--- src/rtl/memory_pkg.sv ---
// Shared memory-stage types: write-buffer entries and requests, D-cache write
// request, and the store buffer drain state.
package memory_pkg;

  typedef logic [7:0] u8;
  typedef logic [7:0] strobe_t;

  typedef enum logic [1:0] {
    MSIZE_B = 2'd0,
    MSIZE_H = 2'd1,
    MSIZE_W = 2'd2,
    MSIZE_D = 2'd3
  } msize_t;

  typedef struct packed {
    logic        valid;
    logic [31:0] addr;
    msize_t      msize;
    strobe_t     strobe;
    u8 [7:0]     data;
  } wbuffer_entry_t;

  typedef struct packed {
    logic        valid;
    logic [31:0] addr;
    msize_t      msize;
    strobe_t     strobe;
    u8 [7:0]     data;
  } wbuffer_wreq_t;

  typedef struct packed {
    logic valid;
  } wbuffer_creq_t;

  typedef struct packed {
    logic [31:0] addr;
  } wbuffer_rreq_t;

  typedef struct packed {
    strobe_t valid;
    u8 [7:0] data;
  } wbuffer_rresp_t;

  typedef enum logic {
    IDLE = 1'b0,
    BUSY = 1'b1
  } sb_state_t;

  typedef struct packed {
    logic        valid;
    logic [31:0] addr;
    msize_t      msize;
    strobe_t     strobe;
    u8 [7:0]     data;
  } wbuffer_dreq_t;

  localparam int SB_DEPTH = 8;

endpackage

--- src/rtl/sb_forward.sv ---
// Load forwarding merge: per byte, the youngest buffered store to the same
// doubleword with that strobe bit set supplies the byte.
module sb_forward
  import memory_pkg::*;
#(
  parameter int DEPTH = SB_DEPTH,
  parameter int PTR_W = $clog2(DEPTH)
) (
  input  wbuffer_entry_t [DEPTH-1:0] entries,
  input  logic [PTR_W-1:0]           head,
  input  logic [PTR_W:0]             count,
  input  wbuffer_rreq_t              rreq,
  output wbuffer_rresp_t             rresp
);

  wbuffer_entry_t e;
  logic           unused_bits;

  // Byte offset and size only matter to the matching entries' strobes.
  assign unused_bits = ^{rreq.addr[2:0], entries};

  // Walking oldest to youngest lets later matches overwrite earlier ones.
  always_comb begin
    rresp = '0;
    e     = '0;
    for (int k = 0; k < DEPTH; k++) begin
      e = entries[head + PTR_W'(k)];
      if (((PTR_W+1)'(k) < count) && e.valid && (e.addr[31:3] == rreq.addr[31:3])) begin
        for (int b = 0; b < 8; b++) begin
          if (e.strobe[b]) begin
            rresp.valid[b] = 1'b1;
            rresp.data[b]  = e.data[b];
          end
        end
      end
    end
  end

endmodule

--- src/rtl/store_buffer.sv ---
// Write buffer controller: speculative enqueue, in-order commit, flush of
// uncommitted stores, one-at-a-time drain to the D-cache, load forwarding.
module store_buffer
  import memory_pkg::*;
#(
  parameter int DEPTH = SB_DEPTH,
  parameter int PTR_W = $clog2(DEPTH)
) (
  input  logic           clk,
  input  logic           resetn,
  input  wbuffer_wreq_t  wreq,
  output logic           wreq_ready,
  input  wbuffer_creq_t  creq,
  input  logic           flush,
  input  wbuffer_rreq_t  rreq,
  output wbuffer_rresp_t rresp,
  output logic           dreq_valid,
  output logic [31:0]    dreq_addr,
  output msize_t         dreq_msize,
  output strobe_t        dreq_strobe,
  output u8 [7:0]        dreq_data,
  input  logic           dreq_ready,
  output logic           full,
  output logic           empty,
  output logic           drained
);

  localparam logic [PTR_W:0] DEPTH_CNT = (PTR_W+1)'(DEPTH);

  logic [PTR_W-1:0] head, cptr, tail, cptr_c, rel;
  logic [PTR_W:0]   count, ccount, ccount_n, uncmt_c;
  logic [DEPTH-1:0] ent_valid, discard;
  logic [31:0]      ent_addr   [DEPTH];
  msize_t           ent_msize  [DEPTH];
  strobe_t          ent_strobe [DEPTH];
  u8 [7:0]          ent_data   [DEPTH];
  wbuffer_entry_t [DEPTH-1:0] entries;
  sb_state_t        state, state_n;
  logic             enq, cmt, deq, load;

  assign full       = (count == DEPTH_CNT);
  assign empty      = (count == '0);
  assign wreq_ready = !full && !flush;
  assign enq        = wreq.valid && wreq_ready;
  assign cmt        = creq.valid && (count != ccount);
  assign deq        = (state == BUSY) && dreq_ready;
  assign dreq_valid = (state == BUSY);
  assign drained    = (ccount == '0) && (state == IDLE);

  // Flush acts after this cycle's commit, so it rewinds to the advanced cptr.
  assign cptr_c   = cptr + PTR_W'(cmt);
  assign uncmt_c  = count - ccount - (PTR_W+1)'(cmt);
  assign ccount_n = ccount + (PTR_W+1)'(cmt) - (PTR_W+1)'(deq);

  always_comb begin
    discard = '0;
    rel     = '0;
    for (int i = 0; i < DEPTH; i++) begin
      rel        = PTR_W'(i) - cptr_c;
      discard[i] = flush && ({1'b0, rel} < uncmt_c);
    end
  end

  always_ff @(posedge clk or negedge resetn) begin
    if (!resetn) begin
      head      <= '0;
      cptr      <= '0;
      tail      <= '0;
      count     <= '0;
      ccount    <= '0;
      ent_valid <= '0;
    end else begin
      head   <= head + PTR_W'(deq);
      cptr   <= cptr_c;
      ccount <= ccount_n;
      if (flush) begin
        tail  <= cptr_c;
        count <= ccount_n;
      end else begin
        tail  <= tail + PTR_W'(enq);
        count <= count + (PTR_W+1)'(enq) - (PTR_W+1)'(deq);
      end
      if (deq) ent_valid[head] <= 1'b0;
      if (enq) ent_valid[tail] <= 1'b1;
      ent_valid <= (deq || enq) ? ent_valid_upd() : (ent_valid & ~discard);
    end
  end

  function automatic logic [DEPTH-1:0] ent_valid_upd();
    logic [DEPTH-1:0] v;
    v = ent_valid & ~discard;
    if (deq) v[head] = 1'b0;
    if (enq) v[tail] = 1'b1;
    return v;
  endfunction

  always_ff @(posedge clk or negedge resetn) begin
    if (!resetn) state <= IDLE;
    else         state <= state_n;
  end

  // The head fields are captured as the drain FSM leaves IDLE.
  always_comb begin
    state_n = state;
    load    = 1'b0;
    case (state)
      IDLE: if (ccount != '0) begin
        state_n = BUSY;
        load    = 1'b1;
      end
      BUSY: if (dreq_ready) state_n = IDLE;
      default: state_n = IDLE;
    endcase
  end

  always_ff @(posedge clk) begin
    if (enq) begin
      ent_addr[tail]   <= wreq.addr;
      ent_msize[tail]  <= wreq.msize;
      ent_strobe[tail] <= wreq.strobe;
      ent_data[tail]   <= wreq.data;
    end
    if (load) begin
      dreq_addr   <= ent_addr[head];
      dreq_msize  <= ent_msize[head];
      dreq_strobe <= ent_strobe[head];
      dreq_data   <= ent_data[head];
    end
  end

  always_comb begin
    for (int i = 0; i < DEPTH; i++) begin
      entries[i].valid  = ent_valid[i];
      entries[i].addr   = ent_addr[i];
      entries[i].msize  = ent_msize[i];
      entries[i].strobe = ent_strobe[i];
      entries[i].data   = ent_data[i];
    end
  end

  sb_forward #(
    .DEPTH(DEPTH),
    .PTR_W(PTR_W)
  ) u_forward (
    .entries(entries),
    .head   (head),
    .count  (count),
    .rreq   (rreq),
    .rresp  (rresp)
  );

endmodule
--- config.mk ---
export PLATFORM = ihp-sg13g2
export DESIGN_NAME = store_buffer
export DESIGN_NICKNAME = d
export VERILOG_FILES = /design/src/rtl/memory_pkg.sv /design/src/rtl/sb_forward.sv /design/src/rtl/store_buffer.sv
export SDC_FILE = /design/constraint.sdc
export NUM_CORES = 2
export LEC_CHECK = 0
export ABC_CLOCK_PERIOD_IN_PS = 3000
export BUFFER_PORTS_ARGS = -buffer_cell sg13g2_buf_4
export CAP_MARGIN = 10
export CORE_UTILIZATION = 51
export DETAILED_ROUTE_END_ITERATION = 10
export GPL_TIMING_DRIVEN = 1
export PLACE_DENSITY = 0.71
export SETUP_SLACK_MARGIN = 0.3
export SLEW_MARGIN = 25
export SYNTH_ARGS = -nofsm -noshare
export SYNTH_HDL_FRONTEND = slang
export SYNTH_SLANG_ARGS = --single-unit
--- constraint.sdc ---
create_clock -name clk -period 3 [get_ports clk]
set_input_delay 0.6 -clock clk [delete_from_list [all_inputs] [get_ports clk]]
set_output_delay 0.6 -clock clk [all_outputs]
set_load 0.1 [all_outputs]
==> metrics.cfg <==
[drt]
drt.antenna.violating_nets=0
vias_per_cell=6.74
via_count=73715
drt_iter0_drc=6433
drcViolationCount=0
firstDrtPassIters=5
wire_per_inst_microns=37.3
routed_wl_microns=407000

[sta]
worstMarginPinSlew_ns=0.504
slew_violations=0
layout_setup_ws_ns=-1.19
fin_crit_ns=4.19
skew_ns=0.0242
fin_crit_sh=1.40
rsz0062_at_grt=yes
max_freq_ghz=0.239
fin_tns_setup_ns=-75.45
hold_viol=0
drv_fanout=1
relSlewSlack=0.799
finalSetupViolations=72

[outcome]
status=complete, but fails checks
violations=max-fanout violations, negative setup slack

[setup_path]
worst_setup_path_end_kind=output pin
arrival_ns=3.59
crit_required_ns=2.40
cp_max_fo=8
start_kind=register
worstSetupPathType=register to output pin

[power_and_ir_drop]
power.leakage_nw=8140
finalPower_mw=109
powerDensity_nw_per_um2=594
ir_drop_mv=25.0

[synth]
synth_flop_cell=dfrbpq_1
synth_top_area_frac=0.351
avgSynthCellArea_sq_um=18.9
ys_ff_latch=980
synthesis.area_sq_um=148000
yosysMostFrequentCell=mux2_1
yosysUniqueCellTypes=42
synthTopCellsByArea=mux2_1 (35%), dfrbpq_1 (32%), mux4_1 (5.3%), buf_1 (2.5%), buf_8 (2.5%)
yosysWarnings=1
netlist_top_cells_count=mux2_1 (2868), dfrbpq_1 (980), buf_1 (513)
synth_cells=7843
synthDominantAreaCellType=mux2_1
yosysSeqAreaShare=0.324

[grt]
antenna_found_initial=1
grt_max_degree=17
grt_pass1_vias=72803
grt_pass1_wl_microns=584000
overflow=0
track_usage=0.153

[die]
num_rows=142
n_tap_cell=0
start_util=0.513
die_w_microns=574
die_h_microns=574
io_pins=327
dieArea_sq_um=330000
core_sq_um=289000

[placed_design]
dpl.hpwl_microns=325000
placed_area_sq_um=170000
io_buffers=323
post-place-cells=10578
place_congestion=0.719

[clocking]
insertion_delay_ns=0.44
cts.htree.levels=5
cts_root_buf=buf_16
clockBufferDepth=4
cts_tree=built
cts_buffers=172
clk_pin_slew_ns=0.04
numClockSinks=980

[flow_run]
drv_cap=0

[finish]
fin_nets=11078
stdcell_count=10938
drive_gt1_frac=0.140
fin_area_sq_um=184000
final_util=0.635
synthToLayoutAreaGrowth_pct=23.8
num_antenna_cells=0

[hold_path]
hp-class=register to register

==> metrics by stage <==
stage / hold WS, ns / worst slack [ns]
5_1_grt: 0.208 / -1.43
2_1_floorplan: 0.298 / -0.525
3_5_place_dp: 0.301 / -1.21
6_report: 0.310 / -1.19
4_1_cts: 0.228 / -1.18
3_3_place_gp: 0.298 / -0.859
==> worst paths after layout <==
kind	from	end	slack, ns	cells past startpoint
worst min-delay path	dreq_addr[4]	dreq_addr[4]	0.31	2
min in group asynchronous	resetn	head[2]	0.39	1
max in group asynchronous	resetn	ent_valid[5]	2.21	2
worst min register to register	dreq_addr[4]	dreq_addr[4]	0.31	2
worst max-delay path	head[1]	rresp[11]	-1.19	21
worst max register to register	head[1]	dreq_data[15]	0.40	14
==> kinds of logic (layout without fill, tap and decap cells) <==
logic type,count (synthesis),count (layout),synth area share
DFF,980,980,0.324
other,1,954,0.0000489
xor gates and xnor gates,195,195,0.0191
buffers and inverters,1198,3340,0.0934
and+or+nand+nor,1530,1530,0.0979
muxes,3075,3075,0.404
AOI/OAI and AO/OA,864,864,0.0618
==> registers in the layout, summed over array words and instances (netlist names) <==
signal,count
ent_data,512
ent_addr,256
dreq_data,64
ent_strobe,64
dreq_addr,32
ent_msize,16
dreq_strobe,8
ent_valid,8
ccount,4
count,4
cptr,3
head,3
tail,3
dreq_msize,2
dreq_valid,1
==> cell type report <==
cell class                      count  area [sq um]
Fill cell                       13804        106000
Multi-Input combinational cell   5664         86900
Sequential cell                   980         48000
Timing Repair Buffer             3086         33200
Clock buffer                      177          8030
Tie cell                          954          6920
Inverter                           76           501
Clock inverter                      1          10.9
==> layout by cell type, fill, tap and decap left out, types with 14 or more instances in the layout <==
cell,synthesis,layout
and4_1,69,55
nand2b_1,225,219
xor2_1,20,20
nor4_2,8,14
a21o_1,59,34
or3_1,51,51
a221oi_1,165,165
buf_1,513,1957
nor3_1,77,69
a21oi_1,233,224
nor2_1,197,180
nor3_2,7,15
nor4_1,26,20
a21oi_2,5,14
or2_1,50,46
inv_2,2,15
buf_2,266,382
dfrbpq_1,980,977
nor2_2,21,38
buf_8,156,307
o21ai_1,298,298
xnor2_1,175,175
mux2_2,0,17
a22oi_1,104,104
inv_1,73,50
nand4_1,125,125
mux4_1,207,207
nand2_1,237,223
nand2_2,7,21
and2_1,67,65
and3_1,25,23
nor2b_1,74,62
and4_2,0,14
a21o_2,0,25
buf_4,158,379
mux2_1,2868,2851
nand3b_1,56,56
buf_16,29,238
nand3_1,189,189
tiehi,1,954
==> power by group <==
part | internal [mW] | switching, mW | total [mW]
combinational | 34.4 | 31.7 | 66.1
clock | 8.59 | 4.40 | 13.0
sequential | 26.4 | 3.49 | 29.9
==> timing repair <==
action | CTS | global route
gates resized for setup | 310 | 169
hold buffers | 0 | 0
cloned | 0 | 0
pin swaps | 108 | 160
setup buffers | 83 | 99
endpoints found under the setup margin | 72 | 78
==> per-layer routing <==
layer / global-route usage / vias up / wire, microns
Metal5: 0.00404 / - / 4940
Metal4: 0.0213 / 297 / 37500
Metal3: 0.239 / 4104 / 173000
Metal2: 0.360 / 34587 / 193000
Metal1: - / 34727 / -
==> worst max-delay path, cell delays in order, from the launching register on <==
cell,delay [ns]
dfrbpq_2,0.24
buf_16,0.11
buf_8,0.09
buf_8,0.09
buf_1,0.11
mux2_1,0.19
mux2_1,0.18
a221oi_1,0.15
nand4_1,0.25
a21oi_1,0.13
and4_2,0.24
buf_8,0.10
buf_16,0.07
buf_1,0.06
nand4_1,0.11
buf_4,0.13
nand2b_1,0.09
nand4_1,0.05
nand3_1,0.10
a221oi_1,0.34
buf_2,0.19
buf_16,0.10
No activity file was read; power rests on OpenSTA's default activity.
